$ cat src/rtl/serial_adder_pkg.sv
// Shared definitions for the bit-serial adder: FSM state encoding and counter sizing.
package serial_adder_pkg;

    typedef enum logic [1:0] {
        IDLE  = 2'd0,
        SHIFT = 2'd1,
        DONE  = 2'd2
    } state_t;

    // Bit counter width needed to count WIDTH shift cycles.
    function automatic int cnt_width(input int width);
        return $clog2(width + 1);
    endfunction

endpackage

$ cat src/rtl/full_adder_cell.sv
// One-bit full adder composed of two half adders; the two partial carries are ORed.
module full_adder_cell (
    input  logic a,
    input  logic b,
    input  logic cin,
    output logic s,
    output logic cout
);

    logic s0;
    logic c0;
    logic c1;

    half_adder_cell u_ha0 (
        .a (a),
        .b (b),
        .s (s0),
        .c (c0)
    );

    half_adder_cell u_ha1 (
        .a (s0),
        .b (cin),
        .s (s),
        .c (c1)
    );

    assign cout = c0 | c1;

endmodule

$ cat src/rtl/half_adder_cell.sv
// One-bit half adder: the primitive the full-adder cell is built from.
module half_adder_cell (
    input  logic a,
    input  logic b,
    output logic s,
    output logic c
);

    assign s = a ^ b;
    assign c = a & b;

endmodule

$ cat src/rtl/serial_adder.sv
// Bit-serial LSB-first adder: one full-adder cell, a carry flop and a bit counter
// produce one sum bit per clock; operands and results move over valid/ready handshakes.
module serial_adder
    import serial_adder_pkg::*;
#(
    parameter int WIDTH = 8
) (
    input  logic             clk,
    input  logic             rst,
    input  logic             in_valid,
    output logic             in_ready,
    input  logic [WIDTH-1:0] in_a,
    input  logic [WIDTH-1:0] in_b,
    input  logic             in_cin,
    output logic             out_valid,
    input  logic             out_ready,
    output logic [WIDTH-1:0] out_sum,
    output logic             out_cout,
    output logic             busy
);

    localparam int              CNT_W = cnt_width(WIDTH);
    localparam logic [CNT_W-1:0] LAST = CNT_W'(WIDTH - 1);

    state_t           state;
    state_t           state_next;
    logic [WIDTH-1:0] a_sh;
    logic [WIDTH-1:0] b_sh;
    logic [WIDTH-1:0] sum_sh;
    logic [WIDTH-1:0] sum_shifted;
    logic [WIDTH-1:0] sum_q;
    logic             cout_q;
    logic             carry;
    logic [CNT_W-1:0] cnt;
    logic             fa_s;
    logic             fa_cout;
    logic             last_bit;

    full_adder_cell u_fa (
        .a    (a_sh[0]),
        .b    (b_sh[0]),
        .cin  (carry),
        .s    (fa_s),
        .cout (fa_cout)
    );

    // New sum bit enters at the MSB so that after WIDTH shifts bit 0 holds the LSB.
    generate
        if (WIDTH == 1) begin : g_sum_narrow
            assign sum_shifted = fa_s;
        end else begin : g_sum_wide
            assign sum_shifted = {fa_s, sum_sh[WIDTH-1:1]};
        end
    endgenerate

    assign last_bit  = (cnt == LAST);

    // Handshake flags decode straight from the state register, never from out_ready.
    assign in_ready  = (state == IDLE);
    assign out_valid = (state == DONE);
    assign busy      = (state != IDLE);
    assign out_sum   = sum_q;
    assign out_cout  = cout_q;

    // State register.
    always_ff @(posedge clk) begin
        if (rst) begin
            state <= IDLE;
        end else begin
            state <= state_next;
        end
    end

    // Next-state logic: accept, shift WIDTH bits, then hold the result until taken.
    always_comb begin
        state_next = state;
        case (state)
            IDLE:    if (in_valid) state_next = SHIFT;
            SHIFT:   if (last_bit) state_next = DONE;
            DONE:    if (out_ready) state_next = IDLE;
            default: state_next = IDLE;
        endcase
    end

    // Datapath: capture operands, shift one bit per cycle, latch the result on the final bit.
    always_ff @(posedge clk) begin
        if (rst) begin
            a_sh   <= '0;
            b_sh   <= '0;
            sum_sh <= '0;
            sum_q  <= '0;
            cout_q <= 1'b0;
            carry  <= 1'b0;
            cnt    <= '0;
        end else begin
            case (state)
                IDLE: begin
                    if (in_valid) begin
                        a_sh  <= in_a;
                        b_sh  <= in_b;
                        carry <= in_cin;
                        cnt   <= '0;
                    end
                end
                SHIFT: begin
                    a_sh   <= a_sh >> 1;
                    b_sh   <= b_sh >> 1;
                    carry  <= fa_cout;
                    sum_sh <= sum_shifted;
                    cnt    <= cnt + CNT_W'(1);
                    if (last_bit) begin
                        sum_q  <= sum_shifted;
                        cout_q <= fa_cout;
                    end
                end
                default: begin
                end
            endcase
        end
    end

endmodule

$ cat config.mk
export PLATFORM = asap7
export DESIGN_NAME = serial_adder
export DESIGN_NICKNAME = d
export VERILOG_FILES = /design/src/rtl/serial_adder_pkg.sv /design/src/rtl/full_adder_cell.sv /design/src/rtl/half_adder_cell.sv /design/src/rtl/serial_adder.sv
export SDC_FILE = /design/constraint.sdc
export NUM_CORES = 1
export LEC_CHECK = 0
export ABC_AREA = 1
export BUFFER_PORTS_ARGS = -buffer_cell BUFx2_ASAP7_75t_R
export CAP_MARGIN = 10
export CORE_ASPECT_RATIO = 0.8
export CORE_MARGIN = 0.5
export CORE_UTILIZATION = 45
export CORNER = WC
export CTS_BUF_LIST = BUFx4_ASAP7_75t_R
export DETAILED_ROUTE_END_ITERATION = 8
export PLACE_DENSITY = 0.64
export SLEW_MARGIN = 30
export SYNTH_ARGS = -nofsm -noshare
export SYNTH_HDL_FRONTEND = slang
export SYNTH_SLANG_ARGS = --single-unit
$ cat constraint.sdc
# times in ps, capacitances in fF
create_clock -name clk -period 610 [get_ports clk]
set_input_delay 0 -clock clk [delete_from_list [all_inputs] [get_ports clk]]
set_output_delay 0 -clock clk [all_outputs]
set_load 3 [all_outputs]
Word level (Yosys, flattened, before mapping)
Cells that the tools add are included.

storage, ports and cells
  register bits = 40
  input bits = 21
  output and inout port bits = 12
  logic and storage cells = 38

operators by class
  add/sub/neg operators = 1
  equality and inequality tests = 6
  muxes and demuxes = 12
  bitwise gates (word level) = 5
  reductions and logical operators = 6

operators with widths
  kind                   number
  $pmux W8 S2            2
  $mux W8                2
  $pmux W4 S2            1
  $mux W2                3
  $pmux W2 S3            1
  $add A4 B1 Y4 const B  1
  $eq A4 B3 Y1 const B   1
  $mux W4                1
  $ne A2 B2 Y1 const B   2
  $reduce_and A2 Y1      2
  $reduce_bool A2 Y1     2
  $reduce_and A3 Y1      1
  $and A1 B1 Y1          2
  $eq A2 B1 Y1 const B   1
  $eq A2 B2 Y1 const B   1
  $logic_not A2 Y1       1
  $ne A2 B1 Y1 const B   1
  $pmux W1 S2            1
  $xor A1 B1 Y1          2
  $mux W1                1
  $or A1 B1 Y1           1

Longest topological paths before layout
Gate-level depths: netlist of the first run.

  word-level depth = 4
  gate-level depth with buffers = 6
  mapped depth without buffers = 5

By module
A second synthesis of the first run with hierarchy kept.

unflattened totals
  cells, all modules = 222
  area, all modules = 29.364 um^2

by module, submodules not included
  module           times used  cells each  area each (um^2)  sequential area each (um^2)
  serial_adder     1           215         28.577            11.372
  half_adder_cell  2           2           0.262             0.000
  full_adder_cell  1           3           0.262             0.000

Least setup slack after synthesis of the first run
No wires, ideal clock.

  kind = register to register
  from = register state[0]
  to = register a_sh[0]
  library setup time = 30.0 ps
  data arrival time = 276.7 ps
  required time = 580.0 ps
  path slack = 303.3 ps
  stages on the path, launching flop included = 7
  path buffers = 2
  clock period less this slack = 306.7 ps
  cells stage by stage = DFFHQNx1 INVx2 BUFx6f OAI21x1 BUFx3 AO21x1 AOI21x1

between the ends
  longest elaborated chain between the ends = 3
  elaborated cells on any way between the ends = 6
  classes of those cells = eq/ne: 2; mux: 1; reduce/logical: 3

ends and longest elaborated chain
  item                                                                 RTL line             RTL
  start: declaration                                                   serial_adder.sv:25   state_t state;
  start signal: assignment                                             serial_adder.sv:70   state <= state_next;
  $eq A2 B1 Y1 / $logic_not A2 Y1 (equally long branches)              serial_adder.sv:96   case (state)
  $reduce_bool A2 Y1 (no line) / $ne A2 B2 Y1 (equally long branches)  n/a
  $reduce_and A2 Y1 (no line)                                          n/a
  end signal: assignment                                               serial_adder.sv:99   a_sh <= in_a;
  end signal: assignment                                               serial_adder.sv:106  a_sh <= a_sh >> 1;
  end: declaration                                                     serial_adder.sv:27   logic [WIDTH-1:0] a_sh;

Several ways; a longest one is shown, not always the timed one.
A chain may end at the register's enable or synchronous reset.

Worst setup path in the final report of the first run
  from = register state[1]
  to = register a_sh[0]

Same word-level chain as after synthesis.

==> results of run 1 <==
[cell type report]
cell class / instances / area [um2]
Multi-Input combinational cell: 137 / 14.3
Clock buffer: 6 / 0.612
Clock inverter: 1 / 0.0729
Fill cell: 348 / 26.5
Inverter: 24 / 1.08
Tap cell: 52 / 1.52
Timing Repair Buffer: 79 / 5.96
Sequential cell: 39 / 11.4
[metrics by stage]
stage                     instances  worst slack [ps]  hold slack, ps
after floorplan                 215               303            9.52
after global placement          287               182            38.3
after detailed placement        289               218            38.6
after CTS                       338               214            1.52
after global routing            338               194            2.03
final                           338               216            2.98
[metal layers]
layer	share of wire	routed length, um	up-vias
M7	0	0	-
M6	0	0	0
M5	0.033	15	0
M4	0.057	26	26
M3	0.45	206	67
M2	0.46	209	1051
M1	-	-	849
[sequential cells by signal, summed over array words and instances, names as in the netlist]
name,flops
a_sh,8
b_sh,8
carry,1
cnt,4
out_cout,1
out_sum,8
state,2
sum_sh,7
[worst min-delay path: cells and delay by family]
family / cells / cell delay, ps
compound gates: 2 / 30
buf+inv: 3 / 77
[layout by cell type (no fill, tap or decap)]
cell type,n
BUFx2,75
DFFHQNx1,39
AOI21x1,36
NOR2x1,30
AO21x1,23
INVx1,22
OA21x2,11
AND3x1,9
NAND2x1,8
AOI211x1,7
BUFx4,6
OAI21x1,4
AND2x2,2
INVx2,2
OR3x1,2
AOI22x1,2
BUFx6f,2
NAND3x1,1
NOR3x1,1
FAx1,1
INVx3,1
BUFx3,1
BUFx5,1
[power breakdown]
part	internal (mW)	switching [mW]
sequential	0.0642	0.00247
clock	0.0144	0.0186
combinational	0.0120	0.0137
[repair_timing]
item,in CTS,in global routing
setup buffers,0,0
endpoints found under the hold margin,28,0
hold buffers,42,0
[cells by family (layout without fill, tap and decap cells)]
family,count (synthesis),after routing,share of synthesized area
simple gates,53,53,0.170
buf+inv,39,110,0.0876
flops,39,39,0.404
compound gates,83,83,0.331
fa+ha+maj,1,1,0.00725
[final timing paths]
check / slack, ps / depth (start not counted) / to
setup reg to reg: 216 / 5 / a_sh[0]
hold reg to reg: 86 / 1 / sum_sh[1]
setup / recovery: 216 / 5 / a_sh[0]
hold / removal: 3 / 5 / a_sh[2]
==> summary.txt, run 1 <==
Route
  – Antenna Nets Post-Route: 0
  – Router iterations before antenna repair: 2
  – Routed via count: roughly 2000
  – Avg WL per Cell: 1.36 um
  – WL final: ~460 um
  – DRC Markers: 0
  – Initial DRC count: 25
  – Drt via density: between 5 and 6

Critical path
  – Critical Path Start Type: flip-flop
  – CP Launch Point: state[1]
  – Buffer and inverter count on the worst path: 1
  – WP data required: 683 ps
  – Largest stage delay on the critical path: 141 ps
  – Worst path cell trace: NAND2x1 > BUFx2 > NOR2x1 > AOI21x1 > AOI21x1
  – Most frequent CP cell: AOI21x1
  – Worst-path fanout max: 23
  – CP Class: reg2reg
  – Arrival time worst endpoint: about 470 ps
  – Worst-path cell with the longest stage delay: DFFHQNx1
  – Crit. End Element: flip-flop
  – Largest delay share family, worst path: flip-flops
  – Worst r2r src: state[1]

STA
  – Worst-Margin Slew: between 150 and 200 ps
  – Fin Setup TNS: 0 ps
  – Fin. Hold Viols: 0
  – F_max: about 2500 MHz
  – Final period utilization: 0.646
  – Relative slew slack: 0.481
  – Clk_skew: approximately 5.4 ps
  – Final min period: ~400 ps
  – RSZ-0062 raised after global routing: no
  – Setup violators final: 0
  – Slew Limit Fails: 0

Floorplanning
  – Die Area: around 79 um2
  – Ports: 33
  – # rows: 26
  – Die height: roughly 8.1 um
  – Starting density of the core: 0.458
  – Core footprint: a little over 60 um2
  – Die width: 9.84 um

GRT
  – Gr busiest metal: M2
  – First-pass GRT wire length: around 800 um
  – Largest net degree at the start of global routing: 39
  – Gr ovfl total: 0
  – Grt M4 use: 0.0255
  – M2 track demand over resource: 0.184
  – Total GRT Usage: 0.0763
  – GR M3 Demand/Resource: 0.137
  – Vias in the first global route: ~1900

Placement
  – Detail Placement HPWL: 297 um
  – Gpl congestion: 0.510
  – Placed cell area: a little over 30 um2
  – Port bufs: 32

Clock network
  – CTS H-tree depth: 2
  – Clock Path Buffers: 2
  – CTS clk-pin slew, worst paths: 34 ps
  – CTS tree: built
  – TritonCTS buffer count: 5
  – Clock root cell: BUFx4
  – # resized after CTS: 0
  – Skew-Pair Late Insertion Delay: approximately 80 ps
  – # clock sinks: 39

Synth
  – Most common cell in the netlist: DFFHQNx1
  – Most used flip-flop cell after synthesis: DFFHQNx1
  – Post-synth ARST share: 0
  – Net Count, Synth: 237
  – Synth top area share: 0.404
  – Post-synthesis sequential area ratio: 0.404
  – Synthesis-stage register bit count: 39
  – Post-synth cell types: 20
  – Ranking of synthesized cells by area: DFFHQNx1 (40%), AOI21x1 (15%), NOR2x1 (9.3%), AO21x1 (7.2%), AOI211x1 (4.4%)
  – Post-Syn Area per Cell: around 0.13 um2
  – Synth area leader: DFFHQNx1
  – Synthesized area: ~28 um2
  – Synth Instances: 215
  – Synth cell count leaders: DFFHQNx1 (39), AOI21x1 (36), NOR2x1 (30)
  – Syn. warnings: 1

Pwr
  – Pwr Total: 0.126 mW
  – PwrDens: roughly 3600 mW/mm2
  – Lkg Pwr: 395 nW
  – Maximum VDD drop: between 900 and 1000 uV

Status
  – Status: finished clean

Hold path
  – HP Class: in2reg
  – Worst min-delay path startpoint: in_a[2]

Finish
  – Nets: about 300
  – Share of cells above drive strength 1: 0.353
  – Diode count: 0
  – Area Overhead vs Synth: 24.1%
  – Design area: approximately 35 um2
  – Utilization after layout: 0.569

Job
  – Total of max-cap violations: 0
Power figures use the tool's default switching activity.
==> inputs of run 2 (changes only) <==
--- a/config.mk
+++ b/config.mk
@@ -5,7 +5,7 @@
 export SDC_FILE = /design/constraint.sdc
 export NUM_CORES = 1
 export LEC_CHECK = 0
-export ABC_AREA = 1
+export ABC_AREA = 0
 export BUFFER_PORTS_ARGS = -buffer_cell BUFx2_ASAP7_75t_R
 export CAP_MARGIN = 10
 export CORE_ASPECT_RATIO = 0.8
@@ -14,7 +14,7 @@
 export CORNER = WC
 export CTS_BUF_LIST = BUFx4_ASAP7_75t_R
 export DETAILED_ROUTE_END_ITERATION = 8
-export PLACE_DENSITY = 0.64
+export PLACE_DENSITY = 0.66
 export SLEW_MARGIN = 30
 export SYNTH_ARGS = -nofsm -noshare
 export SYNTH_HDL_FRONTEND = slang
==> constraint.sdc (replaced) <==
# times in ps, capacitances in fF
create_clock -name clk -period 340 [get_ports clk]
set_input_delay 0 -clock clk [delete_from_list [all_inputs] [get_ports clk]]
set_output_delay 0 -clock clk [all_outputs]
set_load 3 [all_outputs]
==> run 2 against run 1 <==
Compared with the run above:
- die area shrank 0.28%
- utilization is 2.5 points lower
- cell area shrank 4.4%
- synthesized area decreased by 0.31%
- worst hold slack gained 1.2 ps
- clock skew is 1.2 ps lower
- cell count shrank 6.5%
- critical path depth is the same
- largest power group unchanged
- largest cell class unchanged
- via count shrank 6.4%
- sequential cell count did not move
- count of clock-buffer cells in the layout is the same
==> summary.txt, run 2 <==
Status
  – Status: finished clean

STA
  – RSZ-0062 raised after global routing: no
  – Final min period: 330 ps (-64.3 ps)
  – Relative slew slack: 0.411 (-0.0697)
  – Hold slack: 4.14 ps (+1.16 ps)
  – F_max: 3030 MHz (+19%)
  – Worst-Margin Slew: 188 ps (+22.3 ps)
  – Final period utilization: 0.970 (+0.324)
  – Clk_skew: 4.26 ps (-1.19 ps)
  – Fin. Hold Viols: 0 (unchanged)
  – Slew Limit Fails: 0 (unchanged)
  – Setup violators final: 0 (unchanged)

Synth
  – Synthesis-stage register bit count: 39 (unchanged)
  – Syn. warnings: 1 (unchanged)
  – Synth cell count leaders: DFFHQNx1 (39), INVx1 (29), NAND2x1 (27)
  – Synthesized area: 28.1 um2 (-0.31%)
  – Synth area leader: DFFHQNx1
  – Post-synthesis sequential area ratio: 0.405 (+0.00126)
  – Post-Syn Area per Cell: 0.136 um2 (+4.0%)
  – Synth top area share: 0.405 (+0.00126)
  – Synth Instances: 206 (-4.2%)
  – Ranking of synthesized cells by area: DFFHQNx1 (41%), AOI221x1 (11%), NAND2x1 (8.4%), OA211x2 (6.7%), OA21x2 (6.5%)
  – Post-synth cell types: 24 (+20%)
  – Most common cell in the netlist: DFFHQNx1
  – Most used flip-flop cell after synthesis: DFFHQNx1
  – Net Count, Synth: 228 (-3.8%)
  – Post-synth ARST share: 0 (unchanged)

Critical path
  – Arrival time worst endpoint: 391 ps (-77 ps)
  – CP Launch Point: cnt[1]
  – R2r endpoint: out_sum[1]
  – Worst path cell trace: OR3x1 > OR4x1 > BUFx6f > NAND2x1 > OA211x2
  – Worst r2r src: cnt[1]
  – Largest stage delay on the critical path: 88 ps (-53 ps)
  – Buffer and inverter count on the worst path: 1 (unchanged)
  – Worst-path fanout max: 19 (-17%)
  – FF-to-FF setup slack: 10 ps (-206 ps)
  – Largest delay share family, worst path: simple AND/OR/NAND/NOR gates
  – Crit. path cell count: 5 (unchanged)
  – Crit. End Element: flip-flop
  – Crit path capture: out_sum[1]
  – Worst-path cell with the longest stage delay: DFFHQNx1
  – CP Class: reg2reg
  – Critical Path Start Type: flip-flop
  – R2R depth: 5 (unchanged)
  – WP data required: 401 ps (-282 ps)

Route
  – M4 wire length: 23 um (-12%)
  – Initial DRC count: 19 (-24%)
  – M2 WL: 191 um (-8.6%)
  – DRC Markers: 0 (unchanged)
  – Avg WL per Cell: 1.30 um (-4.0%)
  – WL final: 411 um (-10%)
  – Routed via count: 1866 (-6.4%)
  – Drt via density: 5.91 (+0.15%)
  – Router iterations before antenna repair: 3 (+1)
  – WL M3: 185 um (-10%)
  – Antenna Nets Post-Route: 0 (unchanged)

Pwr
  – Pint: 0.161 mW (+78%)
  – PwrDens: 6570 mW/mm2 (+82%)
  – Switch share: 0.263 (-0.0135)
  – Maximum VDD drop: 2190 uV (+120%)
  – Lkg Pwr: 388 nW (-1.6%)
  – Part of the power in registers: 0.533 (+0.002)
  – Logic pwr share: 0.178 (-0.028)
  – Clk network pwr share: 0.288 (+0.025)
  – Net load switching power: 0.0576 mW (+66%)

GRT
  – First-pass GRT wire length: 727 um (-8.6%)
  – Total GRT Usage: 0.0695 (-0.00677)
  – Vias in the first global route: 1775 (-4.7%)
  – Largest net degree at the start of global routing: 23 (-41%)
  – Gr ovfl total: 0 (unchanged)

Clock network
  – # Post-CTS Setup Buffers: 0 (unchanged)
  – CTS tree: built
  – Clock Path Buffers: 2 (unchanged)
  – CTS clk-pin slew, worst paths: 36 ps (+2 ps)
  – CTS H-tree depth: 2 (unchanged)
  – Skew-Pair Late Insertion Delay: 80 ps (about the same)
  – # clock sinks: 39 (unchanged)
  – Clock root cell: BUFx4
  – TritonCTS buffer count: 5 (unchanged)

Finish
  – Area Overhead vs Synth: 19.0%
  – Utilization after layout: 0.543 (-0.0252)
  – Filler cells: 343 (-1.4%)
  – Commonest cells after routing, fill and taps aside: BUFx2 (75), DFFHQNx1 (39), INVx1 (29)
  – Share of cells above drive strength 1: 0.492 (+0.139)
  – Diode count: 0 (unchanged)
  – Nets: 285 (-7.5%)
  – Most common cell after layout, fill and taps aside: BUFx2
  – Post-route insts no fill: 316 (-6.5%)

Floorplanning
  – Die width: 9.83 um (-0.14%)
  – Starting density of the core: 0.457 (-0.00142)
  – Ports: 33 (unchanged)
  – Die Area: 79.2 um2 (-0.28%)
  – Die height: 8.06 um (-0.14%)
  – # rows: 26 (unchanged)
  – Core footprint: 61.4 um2 (unchanged)

Placement
  – Placed Instances: 271 (-6.2%)
  – Gpl congestion: 0.490 (-3.9%)
  – Port bufs: 32 (unchanged)
  – Detail Placement HPWL: 280 um (-5.6%)

Hold path
  – HP Class: in2reg

Job
  – Total of max-cap violations: 0 (unchanged)
## run 2: changes by cell type in the layout (fill, tap and decap cells not counted), moves of 8 or more
cell	delta
AOI21x1	-34
NOR2x1	-27
NAND2x1	+19
AO21x1	-16
OA211x2	+16
AOI221x1	+15
AND3x1	-8
## run 2: final cells by class
type                       count  area [um2]  area share
tap                           52        1.52      0.0454
clock buffer                   6       0.612      0.0183
multi-input combinational    107        12.2       0.366
sequential                    39        11.4       0.341
timing repair buffer          81        6.23       0.187
inverter                      29        1.27      0.0380
clock inverter                 2       0.160     0.00481
## run 2: how the worst min path moves through the flow
stage / depth (start not counted) / to / start
after CTS: 4 / a_sh[7] / in_a[7]
after detailed placement: 3 / state[1] / out_ready
after global placement: 3 / state[1] / out_ready
final: 4 / a_sh[7] / in_a[7]
after global routing: 4 / a_sh[7] / in_a[7]
after floorplan: 2 / state[1] / out_ready
## run 2: what timing repair did
action                                 CTS  global route
resized for setup                        0             0
hold buffers                            37             0
endpoints found under the hold margin   20             0
## run 2: power groups by stage
| stage | Combinational [mW] | Clock [mW] | Sequential (mW) |
|---|---|---|---|
| after floorplan | 0.0280 | 0 | 0.121 |
| after global placement | 0.0338 | 0 | 0.121 |
| after detailed placement | 0.0339 | 0 | 0.121 |
| after CTS | 0.0393 | 0.0636 | 0.117 |
| after global routing | 0.0413 | 0.0666 | 0.117 |
| final | 0.0390 | 0.0632 | 0.117 |
## run 2: through the flow
step / worst slack [ps] / setup TNS [ps] / area [um2] / power [mW]
2_1_floorplan: -14.5 / -133 / 28.1 / 0.149
3_3_place_gp: 20.0 / 0 / 29.9 / 0.155
3_5_place_dp: 14.8 / 0 / 29.9 / 0.155
4_1_cts: 14.5 / 0 / 33.4 / 0.220
5_1_grt: 1.58 / 0 / 33.4 / 0.225
6_report: 10.2 / 0 / 33.4 / 0.219
## run 2: layer usage
layer,part of all wire,vias up,track usage
M1,-,796,-
M7,0,-,0
M4,0.056,22,0.0260
M3,0.45,65,0.123
M5,0.027,0,0.0208
M6,0,0,0
M2,0.46,983,0.170
## run 2: worst reg2reg max path, stage by stage (launching register included)
cell,delay [ps]
DFFHQNx1,88
OR3x1,53
OR4x1,61
BUFx6f,42
NAND2x1,28
OA211x2,41
## run 2: kinds of logic (layout without fill, tap and decap cells)
| logic type | after synthesis | count (layout) | share of synthesized area |
|---|---|---|---|
| compound gates | 62 | 62 | 0.288 |
| flops | 39 | 39 | 0.405 |
| buf+inv | 60 | 118 | 0.159 |
| fa+ha+maj | 1 | 1 | 0.00728 |
| simple gates | 44 | 44 | 0.140 |
==> inputs of run 3 (changes only) <==
--- a/config.mk
+++ b/config.mk
@@ -18,4 +18,6 @@
 export SLEW_MARGIN = 30
 export SYNTH_ARGS = -nofsm -noshare
 export SYNTH_HDL_FRONTEND = slang
+export SYNTH_HIERARCHICAL = 1
+export SYNTH_MINIMUM_KEEP_SIZE = 0
 export SYNTH_SLANG_ARGS = --single-unit
==> run 3 against run 2 <==
Compared with the run above:
- sequential share of layout area shrank 1.4 points
- clock power down 6.8%
- count of clock-buffer cells in the layout fell by 1
- cell area up 4.2%
- via count increased by 4.2%
- first-iteration DRC count is 74% higher
- sequential power hardly changed
- critical endpoint is now out_cout
==> summary.txt, run 3 <==
Clock network
  – Clock root cell: BUFx4
  – CTS H-tree depth: 2 (unchanged)
  – TritonCTS buffer count: 5 (unchanged)
  – CTS clk-pin slew, worst paths: 34 ps (about the same)
  – CTS tree: built
  – Clock Path Buffers: 2 (unchanged)
  – Skew-Pair Late Insertion Delay: 82 ps (+2 ps)
  – # clock sinks: 39 (unchanged)

Floorplanning
  – Die height: 8.07 um (+0.15%)
  – Die width: 9.84 um (+0.16%)
  – Starting density of the core: 0.456 (-0.00115)
  – Core footprint: 61.8 um2 (+0.62%)
  – # rows: 26 (unchanged)
  – Ports: 33 (unchanged)
  – Die Area: 79.5 um2 (+0.31%)

Critical path
  – Crit. End Element: flip-flop
  – WP data required: 400 ps (about the same)
  – Worst path cell trace: OR3x1 > OR4x1 > BUFx6f > NAND2x1 > OA211x2
  – Largest stage delay on the critical path: 85 ps (-3 ps)
  – Worst-path fanout max: 11 (-8)
  – Critical Path Start Type: flip-flop
  – Worst-path cell with the longest stage delay: DFFHQNx1
  – Arrival time worst endpoint: 396 ps (+5 ps)
  – CP Class: reg2reg

Synth
  – Post-synth cell types: 25 (+4.2%)
  – Synthesis-stage register bit count: 39 (unchanged)
  – Syn. warnings: 35 (+34)
  – Synth cell count leaders: DFFHQNx1 (39), INVx1 (26), NAND2x1 (24)
  – Ranking of synthesized cells by area: DFFHQNx1 (40%), AOI221x1 (11%), NAND2x1 (7.5%), OA211x2 (7.0%), OA21x2 (6.9%)
  – Net Count, Synth: 231 (+1.3%)
  – Most used flip-flop cell after synthesis: DFFHQNx1
  – Synth Instances: 210 (+1.9%)
  – Synth area leader: DFFHQNx1
  – Synthesized area: 28.2 um2 (+0.36%)
  – Most common cell in the netlist: DFFHQNx1
  – Synth top area share: 0.404 (-0.00147)
  – Post-synthesis sequential area ratio: 0.404 (-0.00147)
  – Post-Syn Area per Cell: 0.134 um2 (-1.5%)
  – Post-synth ARST share: 0 (unchanged)

Finish
  – Most common cell after layout, fill and taps aside: BUFx2
  – Utilization after layout: 0.563 (+0.0193)
  – Nets: 298 (+4.6%)
  – Diode count: 0 (unchanged)
  – Filler cells: 331 (-3.5%)
  – Post-route insts no fill: 330 (+4.4%)
  – Area Overhead vs Synth: 23.5%
  – Commonest cells after routing, fill and taps aside: BUFx2 (85), DFFHQNx1 (39), INVx1 (26)
  – Share of cells above drive strength 1: 0.522 (+0.0292)

Placement
  – Gpl congestion: 0.514 (+5.0%)
  – Place WS: 7.57 ps (-7.22 ps)
  – Port bufs: 32 (unchanged)
  – Placed Instances: 280 (+3.3%)
  – Detail Placement HPWL: 299 um (+6.5%)

GRT
  – First-pass GRT wire length: 746 um (+2.6%)
  – Gr ovfl total: 0 (unchanged)
  – Total GRT Usage: 0.0726 (+0.00307)
  – Largest net degree at the start of global routing: 21 (-8.7%)
  – Vias in the first global route: 1816 (+2.3%)

STA
  – Worst-Margin Slew: 167 ps (-21.4 ps)
  – F_max: 2980 MHz (-1.8%)
  – Slew Limit Fails: 0 (unchanged)
  – Clk_skew: 6.71 ps (+2.45 ps)
  – RSZ-0062 raised after global routing: yes
  – Final min period: 336 ps (+5.92 ps)
  – Final WS setup: 4.31 ps (-5.92 ps)
  – Fin. Hold Viols: 0 (unchanged)
  – Hold slack: 7.17 ps (+3.03 ps)
  – Setup violators final: 0 (unchanged)
  – Relative slew slack: 0.478 (+0.0668)
  – Final period utilization: 0.987 (+0.0174)

Route
  – Router iterations before antenna repair: 4 (+1)
  – WL final: 446 um (+8.5%)
  – Avg WL per Cell: 1.35 um (+3.9%)
  – DRC Markers: 0 (unchanged)
  – Routed via count: 1945 (+4.2%)
  – Antenna Nets Post-Route: 0 (unchanged)
  – Drt via density: 5.89 (-0.19%)
  – Initial DRC count: 33 (+14)

Pwr
  – PwrDens: 6300 mW/mm2 (-4.0%)
  – Maximum VDD drop: 1990 uV (-9.0%)
  – Lkg Pwr: 411 nW (+5.9%)

Hold path
  – HP Class: in2reg

Status
  – Status: finished clean

Job
  – Total of max-cap violations: 0 (unchanged)
## run 3: logic make-up after synthesis
kind of cell	after synthesis	share of synthesized area
AO/OA/AOI/OAI	64	0.294
buffers and inverters	58	0.133
AND/OR/NAND/NOR	47	0.157
flip-flops	39	0.404
XOR/XNOR	2	0.0124
## run 3: layer usage
layer | track usage | up-vias | wire [um]
M7 | 0 | - | 0
M6 | 0 | 0 | 0
M5 | 0.0267 | 0 | 18
M4 | 0.0286 | 30 | 28
M3 | 0.132 | 74 | 208
M2 | 0.169 | 1011 | 190
M1 | - | 830 | -
## run 3: per-stage QoR
stage | setup TNS, ps | total power [mW] | cell area [um2]
global placement | 0 | 0.158 | 31.0
global route | -32.7 | 0.225 | 34.8
finish | 0 | 0.219 | 34.8
CTS | 0 | 0.219 | 34.5
detailed placement | 0 | 0.158 | 31.0
floorplan | -238 | 0.152 | 28.2
## run 3: report_power, final
group	switching [mW]	internal [mW]	total, mW
Clock	0.0359	0.0230	0.0589
Sequential	0.00300	0.114	0.117
Combinational	0.0199	0.0232	0.0434
## run 3: worst max-delay path, delay by kind of cell, from the launching register on
| kind | cells | cell delay, ps |
|---|---|---|
| flip-flops | 1 | 85 |
| buffers and inverters | 1 | 42 |
| AO/OA/AOI/OAI | 1 | 41 |
| AND/OR/NAND/NOR | 3 | 145 |
## run 3: area by class of cell
class	count	area, um2	share of cell area
Tap cell	52	1.52	0.0436
Timing Repair Buffer	91	6.93	0.199
Clock buffer	5	0.510	0.0147
Clock inverter	3	0.190	0.00545
Inverter	27	1.21	0.0348
Sequential cell	39	11.4	0.327
Multi-Input combinational cell	113	13.0	0.375
## run 3: final timing paths
path	start	endpoint	slack, ps	cells past startpoint
setup / recovery	cnt[2]	out_cout	4	5
hold / removal	in_cin	carry	7	4
setup reg to reg	cnt[2]	out_cout	4	5
hold reg to reg	a_sh[1]	a_sh[1]	89	1
## run 3: what timing repair did
| action | in CTS | in global routing |
|---|---|---|
| hold buffers | 38 | 0 |
| hold endpoints to repair | 19 | 0 |
| resized for setup | 0 | 0 |
| setup buffers | 0 | 4 |
| endpoints found under the setup margin | 0 | 7 |
